This run uses the ASAP7 PDK with modified .lib files. The gates' delay, capacitance and power values were changed, so the results differ from those of the original ASAP7. The other PDK files (.lef, .gds, wire RC) are unchanged.

<file path="src/rtl/out_port_display_pkg.sv">
// Shared definitions for the out_port0 decimal display.
//   - Active-low 7-segment codes, bit order {g,f,e,d,c,b,a}
//   - Converter FSM state encoding
//   - BCD digit count needed to hold a binary word of a given width
package out_port_display_pkg;

    localparam logic [6:0] SEG_0     = 7'b1000000;
    localparam logic [6:0] SEG_1     = 7'b1111001;
    localparam logic [6:0] SEG_2     = 7'b0100100;
    localparam logic [6:0] SEG_3     = 7'b0110000;
    localparam logic [6:0] SEG_4     = 7'b0011001;
    localparam logic [6:0] SEG_5     = 7'b0010010;
    localparam logic [6:0] SEG_6     = 7'b0000010;
    localparam logic [6:0] SEG_7     = 7'b1111000;
    localparam logic [6:0] SEG_8     = 7'b0000000;
    localparam logic [6:0] SEG_9     = 7'b0010000;
    localparam logic [6:0] SEG_BLANK = 7'b1111111;

    typedef enum logic [1:0] {
        ST_IDLE = 2'd0,
        ST_CONV = 2'd1,
        ST_UPD  = 2'd2
    } state_e;

    // Every 3 binary bits need at most one decimal digit (2^3 < 10).
    function automatic int unsigned bcd_digits(input int unsigned width);
        return (width + 2) / 3;
    endfunction

endpackage

</file>
<file path="src/rtl/out_port_display_seg7_encode.sv">
// Combinational BCD to active-low 7-segment decoder.
//   bcd_i   : BCD digit (codes 10-15 display blank)
//   blank_i : force the digit dark
//   seg_o   : segments {g,f,e,d,c,b,a}, active-low
module seg7_encode
    import out_port_display_pkg::*;
(
    input  logic [3:0] bcd_i,
    input  logic       blank_i,
    output logic [6:0] seg_o
);

    always_comb begin
        seg_o = SEG_BLANK;
        if (!blank_i) begin
            case (bcd_i)
                4'd0:    seg_o = SEG_0;
                4'd1:    seg_o = SEG_1;
                4'd2:    seg_o = SEG_2;
                4'd3:    seg_o = SEG_3;
                4'd4:    seg_o = SEG_4;
                4'd5:    seg_o = SEG_5;
                4'd6:    seg_o = SEG_6;
                4'd7:    seg_o = SEG_7;
                4'd8:    seg_o = SEG_8;
                4'd9:    seg_o = SEG_9;
                default: seg_o = SEG_BLANK;
            endcase
        end
    end

endmodule

</file>
<file path="src/rtl/out_port_display.sv">
// Shows the CPU out_port0 word as an unsigned decimal number on NUM_DIGITS
// active-low 7-segment displays. Binary-to-BCD is sequential double-dabble,
// one bit per clock, so the display follows the input DATA_WIDTH+2 cycles later.
//   clock     : processor clock
//   resetn    : synchronous active-low reset
//   out_port0 : value to display (unsigned)
//   hex_out   : digit k at [7k+6:7k], {g,f,e,d,c,b,a}, active-low
//   busy      : conversion in flight
//   overflow  : value has nonzero decimal digits beyond NUM_DIGITS
// NUM_DIGITS must not exceed the BCD digit count of DATA_WIDTH.
module out_port_display
    import out_port_display_pkg::*;
#(
    parameter int unsigned DATA_WIDTH = 32,
    parameter int unsigned NUM_DIGITS = 6,
    parameter int unsigned BLANK_LZ   = 1
) (
    input  logic                    clock,
    input  logic                    resetn,
    input  logic [DATA_WIDTH-1:0]   out_port0,
    output logic [7*NUM_DIGITS-1:0] hex_out,
    output logic                    busy,
    output logic                    overflow
);

    localparam int unsigned BCD_DIGITS = bcd_digits(DATA_WIDTH);
    localparam int unsigned BCD_W      = 4 * BCD_DIGITS;
    localparam int unsigned CNT_W      = $clog2(DATA_WIDTH + 1);
    localparam logic [CNT_W-1:0] CNT_LAST = CNT_W'(DATA_WIDTH - 1);

    // Display of the value 0: digit 0 always lit, the rest blank or zero.
    function automatic logic [7*NUM_DIGITS-1:0] reset_pattern();
        logic [7*NUM_DIGITS-1:0] pat;
        pat = '0;
        for (int unsigned k = 0; k < NUM_DIGITS; k++) begin
            pat[7*k+:7] = (k == 0 || BLANK_LZ == 0) ? SEG_0 : SEG_BLANK;
        end
        return pat;
    endfunction

    localparam logic [7*NUM_DIGITS-1:0] HEX_RST = reset_pattern();

    state_e                  state_q;
    logic [DATA_WIDTH-1:0]   in_q;
    logic [DATA_WIDTH-1:0]   shown_q;
    logic [DATA_WIDTH-1:0]   cap_q;
    logic [DATA_WIDTH-1:0]   shift_q;
    logic [BCD_W-1:0]        bcd_q;
    logic [CNT_W-1:0]        cnt_q;
    logic [7*NUM_DIGITS-1:0] hex_q;
    logic                    busy_q;
    logic                    ovf_q;

    logic [BCD_W-1:0]        bcd_adj;
    logic                    ovf_w;
    logic [NUM_DIGITS-1:0]   blank_w;
    logic [7*NUM_DIGITS-1:0] seg_w;

    // Double-dabble correction: 4-bit add, 5..9 become 8..12, no carry out.
    always_comb begin
        bcd_adj = bcd_q;
        for (int unsigned i = 0; i < BCD_DIGITS; i++) begin
            if (bcd_q[4*i+:4] >= 4'd5) begin
                bcd_adj[4*i+:4] = bcd_q[4*i+:4] + 4'd3;
            end
        end
    end

    always_comb begin
        ovf_w = 1'b0;
        for (int unsigned i = NUM_DIGITS; i < BCD_DIGITS; i++) begin
            ovf_w = ovf_w | (|bcd_q[4*i+:4]);
        end
    end

    // Leading-zero blanking walks down from the top digit and stops at the
    // first nonzero one; overflow shows every digit so the truncation is visible.
    always_comb begin
        logic lead;
        lead    = (BLANK_LZ != 0) && !ovf_w;
        blank_w = '0;
        for (int k = int'(NUM_DIGITS) - 1; k >= 1; k--) begin
            if (lead && bcd_q[4*k+:4] == 4'd0) begin
                blank_w[k] = 1'b1;
            end else begin
                lead = 1'b0;
            end
        end
    end

    for (genvar k = 0; k < NUM_DIGITS; k++) begin : g_digit
        seg7_encode u_seg7_encode (
            .bcd_i   (bcd_q[4*k+:4]),
            .blank_i (blank_w[k]),
            .seg_o   (seg_w[7*k+:7])
        );
    end

    always_ff @(posedge clock) begin
        if (!resetn) begin
            state_q <= ST_IDLE;
            in_q    <= '0;
            shown_q <= '0;
            cap_q   <= '0;
            shift_q <= '0;
            bcd_q   <= '0;
            cnt_q   <= '0;
            hex_q   <= HEX_RST;
            busy_q  <= 1'b0;
            ovf_q   <= 1'b0;
        end else begin
            in_q <= out_port0;
            case (state_q)
                ST_IDLE: begin
                    if (in_q != shown_q) begin
                        shift_q <= in_q;
                        cap_q   <= in_q;
                        bcd_q   <= '0;
                        cnt_q   <= '0;
                        busy_q  <= 1'b1;
                        state_q <= ST_CONV;
                    end
                end
                ST_CONV: begin
                    {bcd_q, shift_q} <= {bcd_adj, shift_q} << 1;
                    cnt_q            <= cnt_q + 1'b1;
                    if (cnt_q == CNT_LAST) begin
                        state_q <= ST_UPD;
                    end
                end
                ST_UPD: begin
                    hex_q   <= seg_w;
                    ovf_q   <= ovf_w;
                    shown_q <= cap_q;
                    busy_q  <= 1'b0;
                    state_q <= ST_IDLE;
                end
                default: begin
                    busy_q  <= 1'b0;
                    state_q <= ST_IDLE;
                end
            endcase
        end
    end

    assign hex_out  = hex_q;
    assign busy     = busy_q;
    assign overflow = ovf_q;

endmodule

</file>
<file path="config.mk">
export PLATFORM = asap7
export DESIGN_NAME = out_port_display
export DESIGN_NICKNAME = d
export VERILOG_FILES = /design/src/rtl/out_port_display_pkg.sv /design/src/rtl/out_port_display_seg7_encode.sv /design/src/rtl/out_port_display.sv
export SDC_FILE = /design/constraint.sdc
export NUM_CORES = 1
export LEC_CHECK = 0
export ABC_AREA = 0
export CAP_MARGIN = 10
export CORE_MARGIN = 2.5
export CORE_UTILIZATION = 30
export CORNER = TC
export CTS_CLUSTER_SIZE = 8
export DETAILED_ROUTE_END_ITERATION = 6
export DONT_BUFFER_PORTS = 1
export PLACE_DENSITY_LB_ADDON = 0.15
export SYNTH_ARGS = -nofsm -noshare
export SYNTH_HDL_FRONTEND = slang
export SYNTH_HIERARCHICAL = 1
export SYNTH_MINIMUM_KEEP_SIZE = 0
export SYNTH_SLANG_ARGS = --single-unit
export TC_NLDM_LIB_FILES = /design/modified/asap7sc7p5t_AO_RVT_TT_nldm_211120.lib /design/modified/asap7sc7p5t_INVBUF_RVT_TT_nldm_220122.lib /design/modified/asap7sc7p5t_OA_RVT_TT_nldm_211120.lib /design/modified/asap7sc7p5t_SIMPLE_RVT_TT_nldm_211120.lib /design/modified/asap7sc7p5t_SEQ_RVT_TT_nldm_220123.lib
</file>
<file path="constraint.sdc">
# times in ps, capacitances in fF
create_clock -name clock -period 726 [get_ports clock]
set_input_delay 145.2 -clock clock [delete_from_list [all_inputs] [get_ports clock]]
set_output_delay 145.2 -clock clock [all_outputs]
set_load 5 [all_outputs]
</file>
<file path="asap7_excerpts/config.mk">
# Some lines of asap7/config.mk
# A value set with ?= is a default, which the design's own settings replace.
export DONT_USE_CELLS          = *x1p*_ASAP7* *xp*_ASAP7*
export DONT_USE_CELLS          += SDF* ICG*
export IO_PLACER_H             ?= M4
export IO_PLACER_V             ?= M5
export PLACE_DENSITY ?= 0.60
export MIN_ROUTING_LAYER       ?= M2
export MIN_CLK_ROUTING_LAYER   ?= M4
export MAX_ROUTING_LAYER       ?= M7
</file>
<file path="asap7_excerpts/tech.lef">
# Some lines of asap7/lef/asap7_tech_1x_201209.lef
LAYER M1
  TYPE ROUTING ;
  DIRECTION VERTICAL ;
  PITCH 0.036 ;
  WIDTH 0.018 ;
END M1
LAYER M2
  TYPE ROUTING ;
  DIRECTION HORIZONTAL ;
  WIDTH 0.018 ;
  PITCH 0.045 0.036 ;
END M2
LAYER M3
  TYPE ROUTING ;
  DIRECTION VERTICAL ;
  PITCH 0.036 ;
  WIDTH 0.018 ;
END M3
LAYER M4
  TYPE ROUTING ;
  DIRECTION HORIZONTAL ;
  PITCH 0.048 ;
  WIDTH 0.024 ;
END M4
LAYER M5
  TYPE ROUTING ;
  DIRECTION VERTICAL ;
  PITCH 0.048 ;
  WIDTH 0.024 ;
END M5
LAYER M6
  TYPE ROUTING ;
  DIRECTION HORIZONTAL ;
  PITCH 0.064 ;
  WIDTH 0.032 ;
END M6
LAYER M7
  TYPE ROUTING ;
  DIRECTION VERTICAL ;
  PITCH 0.064 ;
  WIDTH 0.032 ;
  TYPE ROUTING ;
  DIRECTION VERTICAL ;
END M7
# Some lines of asap7/lef/asap7sc7p5t_28_R_1x_220121a.lef
SITE asap7sc7p5t
  CLASS CORE ;
  SIZE 0.054 BY 0.270 ;
END asap7sc7p5t
</file>
<file path="asap7_excerpts/setRC.tcl">
# Some lines of asap7/setRC.tcl
# kohm/um and fF/um, for estimates until the routed wires are extracted.
set_layer_rc -layer M2 -resistance 4.62311E-02 -capacitance 1.84542E-01
set_layer_rc -layer M3 -resistance 3.63251E-02 -capacitance 1.53955E-01
set_layer_rc -layer M4 -resistance 2.03083E-02 -capacitance 1.89434E-01
set_layer_rc -layer M5 -resistance 1.93005E-02 -capacitance 1.71593E-01
set_layer_rc -layer M6 -resistance 1.18619E-02 -capacitance 1.76146E-01
set_layer_rc -layer M7 -resistance 1.25311E-02 -capacitance 1.47030E-01
set_wire_rc -signal -resistance 3.23151E-02 -capacitance 1.73323E-01
set_wire_rc -clock -resistance 5.13971E-02 -capacitance 1.44549E-01
</file>
<file path="asap7_excerpts/modified/cells.lib">
/* modified .lib: these are not the original PDK's values */
/* An excerpt, not the whole library; the values are the modified ones that the flow read. Cells:
   for some kinds of gate, the type with the most total area after synthesis of run 1. It also
   covers part of the worst setup path after synthesis of run 1. Some of that path's arcs have their
   delay table, with only the index points near the path's slews and loads. Where several tables fit
   an arc's edges, the slowest sets its delay; tables that set no delay on this path are left out.
   The other tables are samples, cut to their first index points. All files have the units and
   conditions of the first. Everything else is left out. */
/* /design/modified/asap7sc7p5t_AO_RVT_TT_nldm_211120.lib (modified) */
library (asap7sc7p5t_AO_RVT_TT_nldm_211120) {
  delay_model : table_lookup;
  capacitive_load_unit (1,ff);
  leakage_power_unit : "1pW";
  time_unit : "1ps";
  voltage_unit : "1V";
  nom_voltage : 0.7;
  lu_table_template (delay_template_7x7_x1) {
    variable_1 : input_net_transition;
    variable_2 : total_output_net_capacitance;
  }
  power_lut_template (power_template_7x7_x1) {
    variable_1 : input_transition_time;
    variable_2 : total_output_net_capacitance;
  }
  cell (AO21x1_ASAP7_75t_R) {
    area : 0.08748;
    leakage_power () {
      value : 50.9599;
    }
    pin (Y) {
      direction : output;
      function : "(A1 * A2) + (B)";
      timing () {
        related_pin : "B";
        timing_sense : positive_unate;
        timing_type : combinational;
        when : "(!A1 * A2)";
        cell_rise (delay_template_7x7_x1) {
          index_1 ("10, 20, 40");
          index_2 ("0.72, 1.44");
          values ( \
            "15.0492, 18.0471", \
            "17.9285, 20.9356", \
            "21.9507, 25.0055" \
          );
        }
      }
      internal_power () {
        related_pin : "B";
        when : "(!A1 * !A2)";
        rise_power (power_template_7x7_x1) {
          index_1 ("5, 10, 20");
          index_2 ("0.72, 1.44, 2.88");
          values ( \
            "0.134426, 0.139818, 0.144232", \
            "0.128893, 0.13398, 0.138557", \
            "0.123472, 0.127759, 0.133535" \
          );
        }
      }
    }
    pin (A1) {
      direction : input;
      capacitance : 0.533784;
    }
    pin (A2) {
      direction : input;
      capacitance : 0.547219;
    }
    pin (B) {
      direction : input;
      capacitance : 0.547908;
    }
  }
}
/* /design/modified/asap7sc7p5t_INVBUF_RVT_TT_nldm_220122.lib (modified) */
library (asap7sc7p5t_INVBUF_RVT_TT_nldm_211120) {
  lu_table_template (delay_template_7x7_x1) {
    variable_1 : input_net_transition;
    variable_2 : total_output_net_capacitance;
  }
  power_lut_template (power_template_7x7_x1) {
    variable_1 : input_transition_time;
    variable_2 : total_output_net_capacitance;
  }
  cell (BUFx2_ASAP7_75t_R) {
    area : 0.0729;
    leakage_power () {
      value : 110.505;
    }
    pin (Y) {
      direction : output;
      function : "A";
      timing () {
        related_pin : "A";
        timing_sense : positive_unate;
        timing_type : combinational;
        cell_rise (delay_template_7x7_x1) {
          index_1 ("10, 20, 40");
          index_2 ("2.88, 5.76, 11.52");
          values ( \
            "23.7789, 30.3676, 42.6806", \
            "27.3011, 33.7426, 46.0527", \
            "33.2128, 39.7215, 52.0843" \
          );
        }
      }
      internal_power () {
        related_pin : "A";
        rise_power (power_template_7x7_x1) {
          index_1 ("5, 10, 20");
          index_2 ("1.44, 2.88, 5.76");
          values ( \
            "0.231145, 0.242198, 0.25218", \
            "0.226297, 0.236433, 0.247736", \
            "0.216206, 0.222677, 0.229934" \
          );
        }
      }
    }
    pin (A) {
      direction : input;
      capacitance : 0.486194;
    }
  }
  cell (INVx1_ASAP7_75t_R) {
    area : 0.04374;
    leakage_power () {
      value : 18.4172;
    }
    pin (Y) {
      direction : output;
      function : "!A";
      timing () {
        related_pin : "A";
        timing_sense : negative_unate;
        timing_type : combinational;
        cell_fall (delay_template_7x7_x1) {
          index_1 ("5, 10, 20, 40");
          index_2 ("0.72, 1.44");
          values ( \
            "10.0887, 14.1056", \
            "12.9579, 17.0681", \
            "16.9782, 22.4688", \
            "22.2919, 29.942" \
          );
        }
      }
    }
    pin (A) {
      direction : input;
      capacitance : 0.644725;
    }
  }
}
/* /design/modified/asap7sc7p5t_OA_RVT_TT_nldm_211120.lib (modified) */
library (asap7sc7p5t_OA_RVT_TT_nldm_211120) {
  lu_table_template (delay_template_7x7_x1) {
    variable_1 : input_net_transition;
    variable_2 : total_output_net_capacitance;
  }
  cell (OA211x2_ASAP7_75t_R) {
    area : 0.11664;
    leakage_power () {
      value : 93.4831;
    }
    pin (Y) {
      direction : output;
      function : "(A1 * B * C) + (A2 * B * C)";
    }
    pin (A1) {
      direction : input;
      capacitance : 0.366069;
    }
    pin (A2) {
      direction : input;
      capacitance : 0.387681;
    }
    pin (B) {
      direction : input;
      capacitance : 0.295359;
    }
    pin (C) {
      direction : input;
      capacitance : 0.303341;
    }
  }
  cell (OAI21x1_ASAP7_75t_R) {
    area : 0.11664;
    pin (Y) {
      direction : output;
      function : "(!A1 * !A2) + (!B)";
      timing () {
        related_pin : "B";
        timing_sense : negative_unate;
        timing_type : combinational;
        when : "(!A1 * A2)";
        cell_rise (delay_template_7x7_x1) {
          index_1 ("10, 20");
          index_2 ("0.72, 1.44");
          values ( \
            "11.5558, 14.0226", \
            "15.2918, 18.6603" \
          );
        }
      }
    }
    pin (A1) {
      direction : input;
      capacitance : 0.8343;
    }
    pin (A2) {
      direction : input;
      capacitance : 0.714373;
    }
    pin (B) {
      direction : input;
      capacitance : 0.938018;
    }
  }
}
/* /design/modified/asap7sc7p5t_SIMPLE_RVT_TT_nldm_211120.lib (modified) */
library (asap7sc7p5t_SIMPLE_RVT_TT_nldm_211120) {
  lu_table_template (delay_template_7x7_x1) {
    variable_1 : input_net_transition;
    variable_2 : total_output_net_capacitance;
  }
  cell (AND4x1_ASAP7_75t_R) {
    area : 0.10206;
    leakage_power () {
      value : 53.4341;
    }
    pin (Y) {
      direction : output;
      function : "(A * B * C * D)";
      timing () {
        related_pin : "B";
        timing_sense : positive_unate;
        timing_type : combinational;
        cell_rise (delay_template_7x7_x1) {
          index_1 ("5, 10, 20, 40");
          index_2 ("0.72, 1.44");
          values ( \
            "28.5587, 32.8205", \
            "29.6457, 33.8838", \
            "31.8708, 36.0987", \
            "36.3481, 40.6258" \
          );
        }
      }
    }
    pin (A) {
      direction : input;
      capacitance : 0.475696;
    }
    pin (B) {
      direction : input;
      capacitance : 0.442017;
    }
    pin (C) {
      direction : input;
      capacitance : 0.439443;
    }
    pin (D) {
      direction : input;
      capacitance : 0.454223;
    }
  }
  cell (NAND2x1_ASAP7_75t_R) {
    area : 0.08748;
    leakage_power () {
      value : 49.2672;
    }
    pin (Y) {
      direction : output;
      function : "(!A) + (!B)";
      timing () {
        related_pin : "A";
        timing_sense : negative_unate;
        timing_type : combinational;
        cell_rise (delay_template_7x7_x1) {
          index_1 ("5, 10");
          index_2 ("0.72, 1.44");
          values ( \
            "9.02808, 11.6069", \
            "10.5205, 13.184" \
          );
        }
      }
    }
    pin (A) {
      direction : input;
      capacitance : 1.01989;
    }
    pin (B) {
      direction : input;
      capacitance : 1.02004;
    }
  }
  cell (NOR2x1_ASAP7_75t_R) {
    area : 0.08748;
    leakage_power () {
      value : 50.8789;
    }
    pin (Y) {
      direction : output;
      function : "(!A * !B)";
      timing () {
        related_pin : "A";
        timing_sense : negative_unate;
        timing_type : combinational;
        cell_rise (delay_template_7x7_x1) {
          index_1 ("5, 10");
          index_2 ("0.72, 1.44, 2.88");
          values ( \
            "10.3507, 13.4797, 19.6439", \
            "12.0276, 15.1813, 21.3775" \
          );
        }
      }
    }
    pin (A) {
      direction : input;
      capacitance : 0.851156;
    }
    pin (B) {
      direction : input;
      capacitance : 0.864603;
    }
  }
  cell (OR3x1_ASAP7_75t_R) {
    area : 0.08748;
    leakage_power () {
      value : 53.3447;
    }
    pin (Y) {
      direction : output;
      function : "(A) + (B) + (C)";
      timing () {
        related_pin : "B";
        timing_sense : positive_unate;
        timing_type : combinational;
        cell_rise (delay_template_7x7_x1) {
          index_1 ("20, 40");
          index_2 ("0.72, 1.44, 2.88");
          values ( \
            "25.1051, 29.2765, 37.1805", \
            "30.7095, 34.9226, 42.8991" \
          );
        }
      }
    }
    pin (A) {
      direction : input;
      capacitance : 0.556018;
    }
    pin (B) {
      direction : input;
      capacitance : 0.519878;
    }
    pin (C) {
      direction : input;
      capacitance : 0.520147;
    }
  }
  cell (TIELOx1_ASAP7_75t_R) {
    area : 0.04374;
    leakage_power () {
      value : 0.64568;
    }
    pin (L) {
      direction : output;
      function : "0";
    }
  }
  cell (XOR2x2_ASAP7_75t_R) {
    area : 0.16038;
    leakage_power () {
      value : 98.1109;
    }
    pin (Y) {
      direction : output;
      function : "(A * !B) + (!A * B)";
      timing () {
        related_pin : "A";
        timing_sense : positive_unate;
        timing_type : combinational;
        when : "!B";
        cell_rise (delay_template_7x7_x1) {
          index_1 ("5, 10");
          index_2 ("1.44, 2.88");
          values ( \
            "36.5078, 42.6993", \
            "38.4196, 44.6069" \
          );
        }
      }
    }
    pin (A) {
      direction : input;
      capacitance : 0.672211;
    }
    pin (B) {
      direction : input;
      capacitance : 0.709583;
    }
  }
}
/* /design/modified/asap7sc7p5t_SEQ_RVT_TT_nldm_220123.lib (modified) */
library (asap7sc7p5t_SEQ_RVT_TT_nldm_220123) {
  lu_table_template (delay_template_7x7) {
    variable_1 : input_net_transition;
    variable_2 : total_output_net_capacitance;
  }
  power_lut_template (passive_power_template_7x1) {
    variable_1 : input_transition_time;
  }
  cell (DFFHQNx1_ASAP7_75t_R) {
    area : 0.2916;
    leakage_power () {
      value : 158.519;
    }
    pin (QN) {
      direction : output;
      function : "IQN";
      timing () {
        related_pin : "CLK";
        timing_sense : non_unate;
        timing_type : rising_edge;
        cell_rise (delay_template_7x7) {
          index_1 ("5, 10");
          index_2 ("0.72, 1.44, 2.88");
          values ( \
            "65.171, 71.9443, 82.9759", \
            "67.5697, 74.3507, 85.3846" \
          );
        }
      }
    }
    pin (CLK) {
      direction : input;
      capacitance : 0.50322;
      internal_power () {
        when : "(!D * !QN)";
        fall_power (passive_power_template_7x1) {
          index_1 ("5, 10");
          values ( \
            "0.602529, 0.598925" \
          );
        }
      }
    }
    pin (D) {
      direction : input;
      capacitance : 0.592351;
    }
    ff (IQN,IQNN) {
      clocked_on : "CLK";
      next_state : "!D";
    }
  }
}
</file>
# results with the modified .lib
# Yosys cells after proc, flatten, opt, wreduce, memory -nomap -nowiden
# Memories as Yosys holds them, arrays and structs flattened. A register that Yosys moved wholly into a read port is not among the register bits.
# Cells that the tools add are included.
# totals
regBits	224
romBits	672
inputBits	34
out_inout_bits	44
elab_cells	119
n_memories	6
# op_classes
add_sub_neg	12
magnitude_cmp	11
eq_ne	6
muxes	46
n_bitwise	5
n_reduce_logical	23
# mem_list
name	depth	word_bits	read_ports	rd_clocked_by_memory_dff	write_ports	line	source
(name not given)	16	7	1	1	0	out_port_display_seg7_encode.sv:16	case (bcd_i)
(name not given)	16	7	1	1	0	out_port_display_seg7_encode.sv:16	
(name not given)	16	7	1	1	0	out_port_display_seg7_encode.sv:16	
(name not given)	16	7	1	1	0	out_port_display_seg7_encode.sv:16	
(name not given)	16	7	1	1	0	out_port_display_seg7_encode.sv:16	
(name not given)	16	7	1	1	0	out_port_display_seg7_encode.sv:16	
# ops
cell	count
one-hot mux 44 bit (2 select lines)	1
two-way mux 4 bit	20
one-hot mux 32 bit (2 select lines)	1
>= comparator 4 x 3 -> 1 bit, second input constant	11
two-way mux 44 bit	1
adder 4 x 2 -> 4 bit, second input constant	10
two-way mux 7 bit	5
two-way mux 32 bit	1
!= test 32 bit	1
logical NOT 4 bit	5
OR reduction 4 bit	5
one-hot mux 6 bit (2 select lines)	1
two-way mux 1 bit	10
AND reduction 2 bit	4
adder 6 x 1 -> 6 bit, second input constant	1
equality test 6 x 5 -> 1 bit, second input constant	1
two-way mux 6 bit	1
logical AND 1 bit	5
two-way mux 2 bit	2
!= test 2 bit, second input constant	2
OR 1 bit	4
one-hot mux 2 bit (2 select lines)	1
adder 3 x 2 -> 3 bit, second input constant	1
two-way mux 3 bit	1
7 further kinds	8

# Depth between registers and ports, before layout
# Gate-level depths: netlist of run 1.
# depth
depth_word	17
mapped_depth	15
mapped_depth_nobuf	12

# Modules after synthesis
# The synthesis of run 1 kept the hierarchy.
# modules_own_cells
mod	n_inst	cells_each	area_each_um2	seq_area_each_um2
out_port_display	1	1382	166.883	65.318
seg7_encode (g_digit[1].u_seg7_encode ...)	3	30	2.537	0.000
seg7_encode (g_digit[2].u_seg7_encode ...)	2	31	3.178	0.000
seg7_encode (g_digit[0].u_seg7_encode)	1	30	2.843	0.000

# Worst setup path after synthesis of run 1
# OpenSTA, ideal clock, no wires.
# synth_timing
kind	reg-to-reg
startpoint	reg bcd_q[31]
endpoint	reg hex_q[13], in the netlist hex_out[13]
setup_time_ps	26.9
t_arrival_ps	495.6
required_ps	699.1
path_slack_ps	203.5
stages_incl_launch_ff	16
path_buffers	3
period_less_slack_ps	522.5
path_cell_list	DFFHQNx1 > BUFx2 > AND4x1 > AND5x1 > AND4x1 > BUFx2 > AND3x1 > BUFx2 > AND5x1 > AND5x1 > AO21x1 > AO21x1 > INVx1 > OAI21x1 > OR3x1 > AO21x1
# synth_via
elab_chain_cells	17
# synth_lines
element	line	source
from (decl)	out_port_display.sv:48	logic [BCD_W-1:0] bcd_q;
from (signal assigned)	out_port_display.sv:125	{bcd_q, shift_q} <= {bcd_adj, shift_q} << 1;
OR reduction 4 bit (*)	out_port_display.sv:72	ovf_w = ovf_w | (|bcd_q[4*i+:4]);
OR 1 bit (*) (4 in a row)	out_port_display.sv:72	
logical NOT 1 bit (*)	out_port_display.sv:80	lead = (BLANK_LZ != 0) && !ovf_w;
logical AND 1 bit	out_port_display.sv:83	if (lead && bcd_q[4*k+:4] == 4'd0) begin
two-way mux 1 bit (*)	out_port_display.sv:83	
logical AND 1 bit	out_port_display.sv:83	
two-way mux 1 bit (*)	out_port_display.sv:83	
logical AND 1 bit	out_port_display.sv:83	
two-way mux 1 bit (*)	out_port_display.sv:83	
logical AND 1 bit	out_port_display.sv:83	
two-way mux 1 bit (*)	out_port_display.sv:83	
logical AND 1 bit (*)	out_port_display.sv:83	
two-way mux 1 bit (*)	out_port_display.sv:83	
net blank_w[1]	out_port_display.sv:56	logic [NUM_DIGITS-1:0] blank_w;
two-way mux 7 bit (*)	out_port_display_seg7_encode.sv:15	if (!blank_i) begin
net seg_w[13]	out_port_display.sv:57	logic [7*NUM_DIGITS-1:0] seg_w;
to (signal assigned)	out_port_display.sv:132	hex_q <= seg_w;
to (decl)	out_port_display.sv:50	logic [7*NUM_DIGITS-1:0] hex_q;
# Mark *: on every way through the listed nets, which the timed path passes. The rest lies on a longest branch.
# A chain may end at the register's enable or synchronous reset.

# Worst setup path after layout of run 1
# layout_timing
startpoint	reg bcd_q[30]
endpoint	reg hex_q[13], in the netlist hex_out[13]
# Same word-level chain as after synthesis.

# Cells and area after synthesis of run 1, for the excerpt's cell types
# synth_cells_by_type
cell	count	area_um2
DFFHQNx1	224	65.318
AO21x1	285	24.932
BUFx2	187	13.632
OA211x2	82	9.564
NAND2x1	103	9.010
INVx1	174	7.611
OR3x1	72	6.299
XOR2x2	32	5.132
AND4x1	47	4.797
OAI21x1	20	2.333
NOR2x1	13	1.137
TIELOx1	1	0.044
types not in the excerpt (21)	324	33.884
total	1564	183.693

# Slew, load and delay along the worst setup path after synthesis of run 1
# OpenSTA, ideal clock, no wires.
# synth_launch
kind	reg-to-reg
launch_clock_arrival_ps	0.0
# synth_path_arcs
cell	pins	edge_in_out	in_slew_ps	output_load_fF	cell_delay_ps	out_arrival_ps
DFFHQNx1	CLK to QN	rise to rise	0.0	0.49	60.6	60.6
BUFx2	A to Y	rise to rise	21.8	5.11	32.8	93.4
AND4x1	B to Y	rise to rise	28.1	0.40	31.8	125.2
AND5x1	E to Y	rise to rise	13.0	0.88	43.0	168.2
AND4x1	B to Y	rise to rise	19.2	0.49	30.3	198.6
BUFx2	A to Y	rise to rise	12.9	3.57	26.4	224.9
AND3x1	A to Y	rise to rise	21.0	0.49	25.6	250.5
BUFx2	A to Y	rise to rise	11.2	3.08	24.7	275.2
AND5x1	E to Y	rise to rise	18.8	3.11	53.2	328.4
AND5x1	E to Y	rise to rise	38.4	2.68	54.0	382.4
AO21x1	B to Y	rise to rise	34.7	1.10	22.5	404.9
AO21x1	B to Y	rise to rise	15.5	1.19	18.6	423.5
INVx1	A to Y	rise to fall	15.9	0.94	16.8	440.3
OAI21x1	B to Y	fall to rise	17.8	0.51	13.5	453.8
OR3x1	B to Y	rise to rise	21.9	0.53	24.5	478.4
AO21x1	A1 to Y	rise to rise	11.8	0.59	17.2	495.6
# synth_capture
t_arrival_ps	495.6
required_ps	699.1
path_slack_ps	203.5

# results with the modified .lib
==> summary.md, run 1 <==
| Metric | Value |
|---|---|
| Status | `completed` |
| DRC viols | `0` |
| Area Growth Syn to Fin | `-0.381%` |
| Clock skew | `11.4 ps` |
| Synth top area cells | `DFFHQNx1 36%, AO21x1 14%, BUFx2 7.4%` |
| Hold_sp | `out_port0[12]` |
| N_diodes | `0` |
| # hold bufs at CTS | `0` |
| Routed vias/inst | `7.50` |
| Critical path required time | `810 ps` |
| DIE AREA | `885 sq um` |
| Chip Height | `29.7 um` |
| Placer Congestion | `0.524` |
| Worst-path clk slew | `12 ps` |
| Worst path arrival time | `656 ps` |
| Total CTS buffers | `31` |
| Clock buffer depth | `3` |
| Critical Path Source | `bcd_q[30]` |
| GR Layer Usage M3 | `9.81%` |
| ANT nets after route | `0` |
| Max-slew violation count | `0` |
| IO Pins | `78` |
| Share of the synthesized area in the top cell type | `35.6%` |
| Tot GR Track Use | `5.05%` |
| Final Hold Viols | `0` |
| Fraction of layout instances using a drive strength above 1 | `23.4%` |
| Leading area contributor after synthesis | `DFFHQNx1` |
| Pwr per Cell Area | `5510 nW/um^2` |
| Primary FF master, synth | `DFFHQNx1` |
| Worst R2R Path Depth | `12` |
| Resized Gates After CTS | `0` |
| Yosys cell types | `33` |
| Global-route M2 utilization | `12.1%` |
| Sink Count | `224` |
| M2 WL | `1700 um` |
| Final WL | `3860 um` |
| P_leak | `103 nW` |
| Maximum vdd drop | `2480 uV` |
| Worst Tran Pin Value | `262 ps` |
| M3 WL | `1790 um` |
| Type of the worst setup path | `reg -> reg` |
| Asr flop ratio synth | `0%` |
| MaxCap Viol Count | `0` |
| TritonCTS clock tree | `built` |
| Worst Hold Class | `in -> reg` |
| FF-to-FF Start | `bcd_q[30]` |
| H-tree Lvls | `1` |
| Reg-to-reg setup timing slack | `154 ps` |
| Post-synthesis cell count | `1564` |
| Worst Hold Path Cells | `1` |
| CP Cell Sequence | `AND4x1 > AND5x1 > AND4x1 > AND3x1 > AND5x1 > AND5x1 > AO21x1 > AO21x1 > INVx1 > OAI21x1 > OR3x1 > AO21x1` |
| Hold Crit Endpoint | `in_q[12]` |
| CTS root buf | `BUFx8` |
| # nets final | `1414` |
| Tmin final | `572 ps` |
| Critical path endpoint category | `register` |
| Most frequent cells in the layout | `285 x AO21x1, 222 x DFFHQNx1, 171 x INVx1` |
| Number of synthesized register bits | `224` |
| First-pass iteration count of the detailed router | `4` |
| Largest net degree at the start of global routing | `153` |
| WL per Instance | `2.46 um` |
| Die Wd | `29.7 um` |
| Setup repair after global routing missed its margin | `no` |
| Detail Placement HPWL | `2400 um` |
| Worst skew pair latency | `107 ps` |
| Post-Syn Area per Cell | `0.117 sq um` |
| Slew margin rel. | `18.2%` |
| Row cnt | `90` |
| Critical path fanouts, max | `8` |
| Mapped Area | `184 sq um` |
| PortBufs | `0` |
| First-pass GRT wire length | `5930 um` |
| Vias in the first global route | `10700` |
| M4 WL post-DR | `287 um` |
| Post-CTS Setup Inserts | `0` |
| Worst Setup Start Kind | `register` |
| Initial core utilization | `30.6%` |
| Core area | `600 sq um` |
| GRT overflow | `0` |
| Tcrit/Tclk final | `78.8%` |
| Commonest non-fill, non-tap cell in the layout | `AO21x1` |
| Worst r2r dst | `hex_out[13]` |
| Max Fclk | `1750 MHz` |
| M4 Use GR | `1.66%` |
| Setup TNS | `0 ps` |
| Final Hold Slack | `36.7 ps` |
| Sequential share of the synthesized area | `35.6%` |
| Final setup viols | `0` |
| Initial DRC count | `303` |
| Synth warnings | `38` |
| CP peak stage delay | `106 ps` |
| Total number of vias | `11800` |
| Slowest-stage cell, CP | `DFFHQNx1` |
| Top Usage Layer GRT | `M2` |
==> worst max-delay path, delay by kind of cell (launching register included) <==
family | cells | cell delay (ps)
flops | 1 | 106
compound gates | 4 | 76
simple gates | 7 | 346
buf+inv | 1 | 18
==> where the power goes <==
group          internal [mW]  total (mW)  leakage, nW  switching (mW)
registers              0.396       0.402         34.3         0.00633
clock network          0.390       0.555         12.9           0.165
logic                 0.0273      0.0507         56.0          0.0233
==> layer usage <==
layer	part of all wire, %	vias to the layer above
M7	0	-
M1	-	4769
M3	46	426
M5	2.0	0
M4	7.4	69
M6	0	0
M2	44	6504
==> sequential cells by signal, indices dropped and copies added, names as in the netlist, 2 cells and up <==
signal	count
shift_q	32
shown_q	32
bcd_q	44
cap_q	32
state_q	2
hex_out	42
in_q	32
cnt_q	6
==> worst max-delay path by stage <==
stage / end
detailed placement: hex_out[13]
floorplan: hex_out[13]
global placement: hex_out[13]
finish: hex_out[13]
global route: hex_out[13]
CTS: hex_out[13]
==> cell type report <==
type	instances	area (sq um)
Fill cell	2740	417
Multi-Input combinational cell	924	91.8
Sequential cell	224	65.4
Clock buffer	42	10.3
Inverter	177	7.93
Tap cell	180	5.25
Timing Repair Buffer	16	1.63
Clock inverter	1	0.408
Tie cell	6	0.262
==> stage by stage <==
step                      utilization, %  power [mW]  worst slack, ps  cell area [sq um]  cells
after floorplan                        -       0.471              203                184   1569
after global placement              28.7       0.463              160                172   1527
after detailed placement            28.7       0.463              151                172   1527
after CTS                           30.5        1.02              153                183   1570
after global routing                30.5        1.03              134                183   1570
final                               30.5        1.01              154                183   1570
==> kinds of logic after synthesis <==
kind of cell / count (synthesis) / share of synthesized area (%)
buf+inv: 415 / 14.4
xor+xnor: 35 / 3.06
simple gates: 359 / 18.0
other cells: 1 / 0.0238
flops: 224 / 35.6
compound gates: 530 / 28.9
==> Yosys cell counts, types with 23 or more instances <==
cell	n
NAND2x1	103
DFFHQNx1	224
OA211x2	82
BUFx2	187
OA21x2	54
AND4x1	47
INVx1	174
AND2x2	50
OR3x1	72
AOI21x1	76
OR2x2	28
AND3x1	23
AO21x1	285
XOR2x2	32
BUFx3	41
Power figures use the tool's default switching activity.
==> inputs of run 2 (changes only) <==
==> constraint.sdc (replaced) <==
# times in ps, capacitances in fF
create_clock -name clock -period 480 [get_ports clock]
set_input_delay 96 -clock clock [delete_from_list [all_inputs] [get_ports clock]]
set_output_delay 96 -clock clock [all_outputs]
set_load 5 [all_outputs]
# results with the modified .lib
==> run 2 against run 1 <==
Clock-buffer cell count stayed put. Sequential power increased by 51%. Die area is the same. Global-route usage increased by 0.16 points. Critical path type unchanged. Largest cell class unchanged. Highest routed layer unchanged.
==> summary.md, run 2 (same netlist as run 1, synthesis figures left out) <==
| Metric | Value |
|---|---|
| Detail Placement HPWL | `2550 um` |
| Comb pwr share | `5.8%` |
| DRC viols | `0` |
| CP Cell Sequence | `XOR2x2 > OR4x1 > OR2x2 > OR5x1 > BUFx6f > BUFx6f > AOI21x1 > OA21x2` |
| Vias in the first global route | `11000` |
| Final setup viols | `0` |
| Slowest-stage cell, CP | `DFFHQNx1` |
| Commonest non-fill, non-tap cell in the layout | `AO21x1` |
| Chip Height | `29.7 um` |
| Die Wd | `29.7 um` |
| Sink Count | `224` |
| Worst Hold Class | `in -> reg` |
| Final Instance Count excl. Fillers | `1679` |
| Top Layer Used | `M5` |
| Net Sw Frac | `19.2%` |
| Total number of vias | `12100` |
| H-tree Lvls | `1` |
| Final instance area | `192 sq um` |
| Most frequent cells in the layout | `285 x AO21x1, 222 x DFFHQNx1, 171 x INVx1` |
| M4 WL post-DR | `234 um` |
| Worst path arrival time | `542 ps` |
| Setup repair after global routing missed its margin | `no` |
| TritonCTS clock tree | `built` |
| # nets final | `1523` |
| Total CTS buffers | `31` |
| Slew margin rel. | `18.4%` |
| Worst skew pair latency | `107 ps` |
| Type of the worst setup path | `reg -> reg` |
| N_diodes | `0` |
| Initial DRC count | `386` |
| Row cnt | `90` |
| Area Growth Syn to Fin | `4.75%` |
| Largest net degree at the start of global routing | `153` |
| WL per Instance | `2.34 um` |
| Worst path most repeated cell | `BUFx6f` |
| Total power | `1.54 mW` |
| First-pass iteration count of the detailed router | `4` |
| Largest register FFs | `44` |
| Dpl cells | `1575` |
| Clock skew | `12.3 ps` |
| Worst-path clk slew | `13 ps` |
| Max Fclk | `2190 MHz` |
| Worst Tran Pin Value | `261 ps` |
| Critical path required time | `565 ps` |
| Tmin final | `457 ps` |
| Core area | `600 sq um` |
| Routed vias/inst | `7.20` |
| P_leak | `115 nW` |
| Fraction of layout instances using a drive strength above 1 | `29.1%` |
| Final Hold Viols | `0` |
| Tot GR Track Use | `5.21%` |
| NetSw | `295 uW` |
| CP peak stage delay | `76 ps` |
| Initial core utilization | `30.6%` |
| Final Hold Slack | `8.84 ps` |
| DIE AREA | `885 sq um` |
| ANT nets after route | `0` |
| Internal power | `1.24 mW` |
| Top reg by flops | `bcd_q` |
| Clock buffer depth | `3` |
| Critical path fanouts, max | `27` |
| Pwr per Cell Area | `7980 nW/um^2` |
| Clock power share | `54.5%` |
| Placer Congestion | `0.527` |
| Worst Setup Start Kind | `register` |
| MaxCap Viol Count | `0` |
| CTS root buf | `BUFx8` |
| Sequential share of power | `39.7%` |
| DP Area | `177 sq um` |
| Critical path endpoint category | `register` |
| GRT overflow | `0` |
| Status | `completed` |
| M2 WL | `1810 um` |
| First-pass GRT wire length | `6100 um` |
| PortBufs | `0` |
| Tcrit/Tclk final | `95.2%` |
| Maximum vdd drop | `3990 uV` |
| Final WL | `3930 um` |
| IO Pins | `78` |
| M3 WL | `1790 um` |
| Max-slew violation count | `0` |
run 2: path summary, 6_finish.rpt:
kind	end	slack, ps	from	cells after the start
setup / recovery	shift_q[21]	23	shown_q[22]	8
hold / removal	in_q[29]	9	out_port0[29]	2
setup reg to reg	shift_q[21]	23	shown_q[22]	8
hold reg to reg	bcd_q[0]	90	shift_q[31]	2
run 2: layout make-up:
class	instances	area, sq um
Timing Repair Buffer	125	10.7
Tie cell	6	0.262
Sequential cell	224	65.4
Tap cell	180	5.25
Inverter	177	7.95
Fill cell	2803	407
Clock inverter	1	0.408
Clock buffer	42	10.3
Multi-Input combinational cell	924	92.2
run 2: critical path, delay by kind of cell, from the launching register on:
| family | cells | cell delay (ps) |
|---|---|---|
| simple gates | 3 | 167 |
| flops | 1 | 76 |
| buf+inv | 2 | 63 |
| xor+xnor | 1 | 59 |
| compound gates | 2 | 55 |
run 2: per-stage QoR:
step | TNS, ps | util, % | worst slack, ps
2_1_floorplan | -16.8 | - | -16.8
3_3_place_gp | 0 | 29.6 | 27.3
3_5_place_dp | 0 | 29.6 | 23.5
4_1_cts | 0 | 32.1 | 25.3
5_1_grt | 0 | 32.1 | 6.69
6_report | 0 | 32.1 | 23.2
run 2: layer usage:
layer | global-route usage (%) | up-vias
M5 | 0.990 | 0
M3 | 9.75 | 414
M4 | 1.38 | 73
M6 | 0 | 0
M2 | 13.2 | 6619
M7 | 0 | -
M1 | - | 4987
run 2: power groups by stage:
stage	Sequential, mW	Combinational (mW)	Clock (mW)
after floorplan	0.622	0.0900	0
after global placement	0.624	0.0794	0
after detailed placement	0.624	0.0793	0
after CTS	0.609	0.0894	0.852
after global routing	0.609	0.0947	0.875
final	0.609	0.0893	0.837
run 2: what timing repair did:
| item | in CTS | in global routing |
|---|---|---|
| setup buffers | 0 | 0 |
| hold endpoints to repair | 32 | 0 |
| hold buffers | 61 | 0 |
| resized for setup | 0 | 0 |
==> inputs of run 3 (changes only) <==
--- a/config.mk
+++ b/config.mk
@@ -6,14 +6,14 @@
 export NUM_CORES = 1
 export LEC_CHECK = 0
 export ABC_AREA = 0
+export BUFFER_PORTS_ARGS = -buffer_cell BUFx2_ASAP7_75t_R
 export CAP_MARGIN = 10
 export CORE_MARGIN = 2.5
 export CORE_UTILIZATION = 30
 export CORNER = TC
 export CTS_CLUSTER_SIZE = 8
 export DETAILED_ROUTE_END_ITERATION = 6
-export DONT_BUFFER_PORTS = 1
-export PLACE_DENSITY_LB_ADDON = 0.15
+export PLACE_DENSITY = 0.53
 export SYNTH_ARGS = -nofsm -noshare
 export SYNTH_HDL_FRONTEND = slang
 export SYNTH_HIERARCHICAL = 1
# results with the modified .lib
==> run 3 against run 2 <==
Clock power up 5.5%. Core utilization up 0.71 points. Register-to-register slack worse by 16 ps. Via count up 1.1%. Critical path type unchanged. Largest cell class unchanged. Largest power group unchanged.
==> summary.md, run 3 (same netlist as run 1, synthesis figures left out) <==
| Metric | Value |
|---|---|
| First-pass GRT wire length | `5700 um` |
| Vias in the first global route | `11000` |
| Commonest non-fill, non-tap cell in the layout | `AO21x1` |
| Sequential share of power | `38.4%` |
| # nets final | `1567` |
| H-tree Lvls | `1` |
| Largest register FFs | `44` |
| Initial core utilization | `30.6%` |
| Top reg by flops | `bcd_q` |
| CTS root buf | `BUFx8` |
| Post-layout util | `32.8%` |
| Critical path endpoint category | `register` |
| Final Instance Count excl. Fillers | `1738` |
| Chip Height | `29.7 um` |
| Final WL | `3620 um` |
| Worst Setup Start Kind | `register` |
| Initial DRC count | `237` |
| Die Wd | `29.7 um` |
| Worst path most repeated cell | `BUFx3` |
| Clock skew | `13.2 ps` |
| Status | `completed` |
| Largest net degree at the start of global routing | `66` |
| Net Sw Frac | `19.2%` |
| Clock buffer depth | `3` |
| Clock power share | `55.8%` |
| Worst-path clk slew | `12 ps` |
| Final Hold Slack | `5.21 ps` |
| Most frequent cells in the layout | `285 x AO21x1, 222 x DFFHQNx1, 171 x INVx1` |
| WL per Instance | `2.08 um` |
| Fraction of layout instances using a drive strength above 1 | `31.8%` |
| GRT overflow | `0` |
| Tot GR Track Use | `4.71%` |
| Critical path fanouts, max | `14` |
| Worst Tran Pin Value | `210 ps` |
| Final WS setup | `7.02 ps` |
| First-pass iteration count of the detailed router | `4` |
| CP delay by family, top | `simple AND/OR/NAND/NOR gates` |
| Sink Count | `224` |
| DIE AREA | `885 sq um` |
| DRC viols | `0` |
| Slowest-stage cell, CP | `OR5x1` |
| PortBufs | `77` |
| Tcrit/Tclk final | `98.5%` |
| Tmin final | `473 ps` |
| Internal power | `1.28 mW` |
| Final instance area | `197 sq um` |
| Critical path required time | `561 ps` |
| Worst skew pair latency | `109 ps` |
| CP Cell Sequence | `XOR2x2 > OR4x1 > OR2x2 > OR5x1 > BUFx3 > BUFx3 > AOI21x1 > OA21x2` |
| Worst path arrival time | `554 ps` |
| Area Growth Syn to Fin | `7.06%` |
| Final setup viols | `0` |
| Slew margin rel. | `34.3%` |
| Max-slew violation count | `0` |
| N_diodes | `0` |
| DP Area | `183 sq um` |
| CP peak stage delay | `86 ps` |
| Type of the worst setup path | `reg -> reg` |
| Core area | `600 sq um` |
| Placer Congestion | `0.535` |
| ANT nets after route | `0` |
| Critical path buffers and inverters | `2` |
| Total number of vias | `12200` |
| MaxCap Viol Count | `0` |
| NetSw | `304 uW` |
| Pwr per Cell Area | `8050 nW/um^2` |
| Maximum vdd drop | `4910 uV` |
| IO Pins | `78` |
| P_leak | `121 nW` |
| TritonCTS clock tree | `built` |
| Detail Placement HPWL | `2400 um` |
| Worst Hold Class | `in -> reg` |
| Comb pwr share | `5.8%` |
| Row cnt | `90` |
| Total CTS buffers | `31` |
| Dpl ws | `13.8 ps` |
| Final Hold Viols | `0` |
| Dpl cells | `1651` |
| Max Fclk | `2110 MHz` |
| Routed vias/inst | `7.03` |
[run 3: repair_timing]
action	4_1_cts	5_1_grt
cloned	0	0
resized for setup	0	1
setup buffers	0	3
endpoints found under the hold margin	20	6
pin swaps	1	3
endpoints found under the setup margin	3	10
hold buffers	20	6
[run 3: final timing paths]
kind | start | endpoint | slack, ps | cells after the start
max | shown_q[0] | shift_q[1] | 7 | 8
min | out_port0[31] | in_q[31] | 5 | 2
max reg2reg | shown_q[0] | shift_q[1] | 7 | 8
min reg2reg | shift_q[31] | bcd_q[0] | 83 | 2
[run 3: through the flow]
stage / power [mW] / setup TNS [ps]
after global routing: 1.62 / -1.15
after floorplan: 0.712 / -16.8
after global placement: 0.711 / 0
after detailed placement: 0.711 / 0
after CTS: 1.59 / 0
final: 1.58 / 0
[run 3: final cells by class]
cell class              instances  area [sq um]
multi-input cells             924          92.2
repair buffers                169          13.9
fillers                      2814           403
clock inverters                 1         0.408
clock buffers                  57          11.4
inverters                     177          7.93
flip-flops and latches        224          65.4
well taps                     180          5.25
tie cells                       6         0.262
[run 3: worst register-to-register path: cells and delay by family (launching register included)]
| family | cells | stage delay, ps |
|---|---|---|
| and+or+nand+nor | 3 | 184 |
| DFF | 1 | 78 |
| buffers and inverters | 2 | 66 |
| xor gates and xnor gates | 1 | 62 |
| AOI/OAI and AO/OA | 2 | 58 |
[run 3: routing by layer]
layer	wire length [um]	global-route usage (%)	up-vias
M4	237	1.38	62
M5	71	0.812	0
M1	-	-	5090
M3	1600	8.56	397
M6	0	0	0
M2	1710	12.2	6674
M7	0	0	-
[run 3: power by group through the flow]
stage	Clock (mW)	Sequential (mW)	Combinational, mW
final	0.883	0.608	0.0922
after global routing	0.916	0.608	0.0973
after CTS	0.894	0.608	0.0919
after detailed placement	0	0.623	0.0882
after global placement	0	0.623	0.0880
after floorplan	0	0.622	0.0900
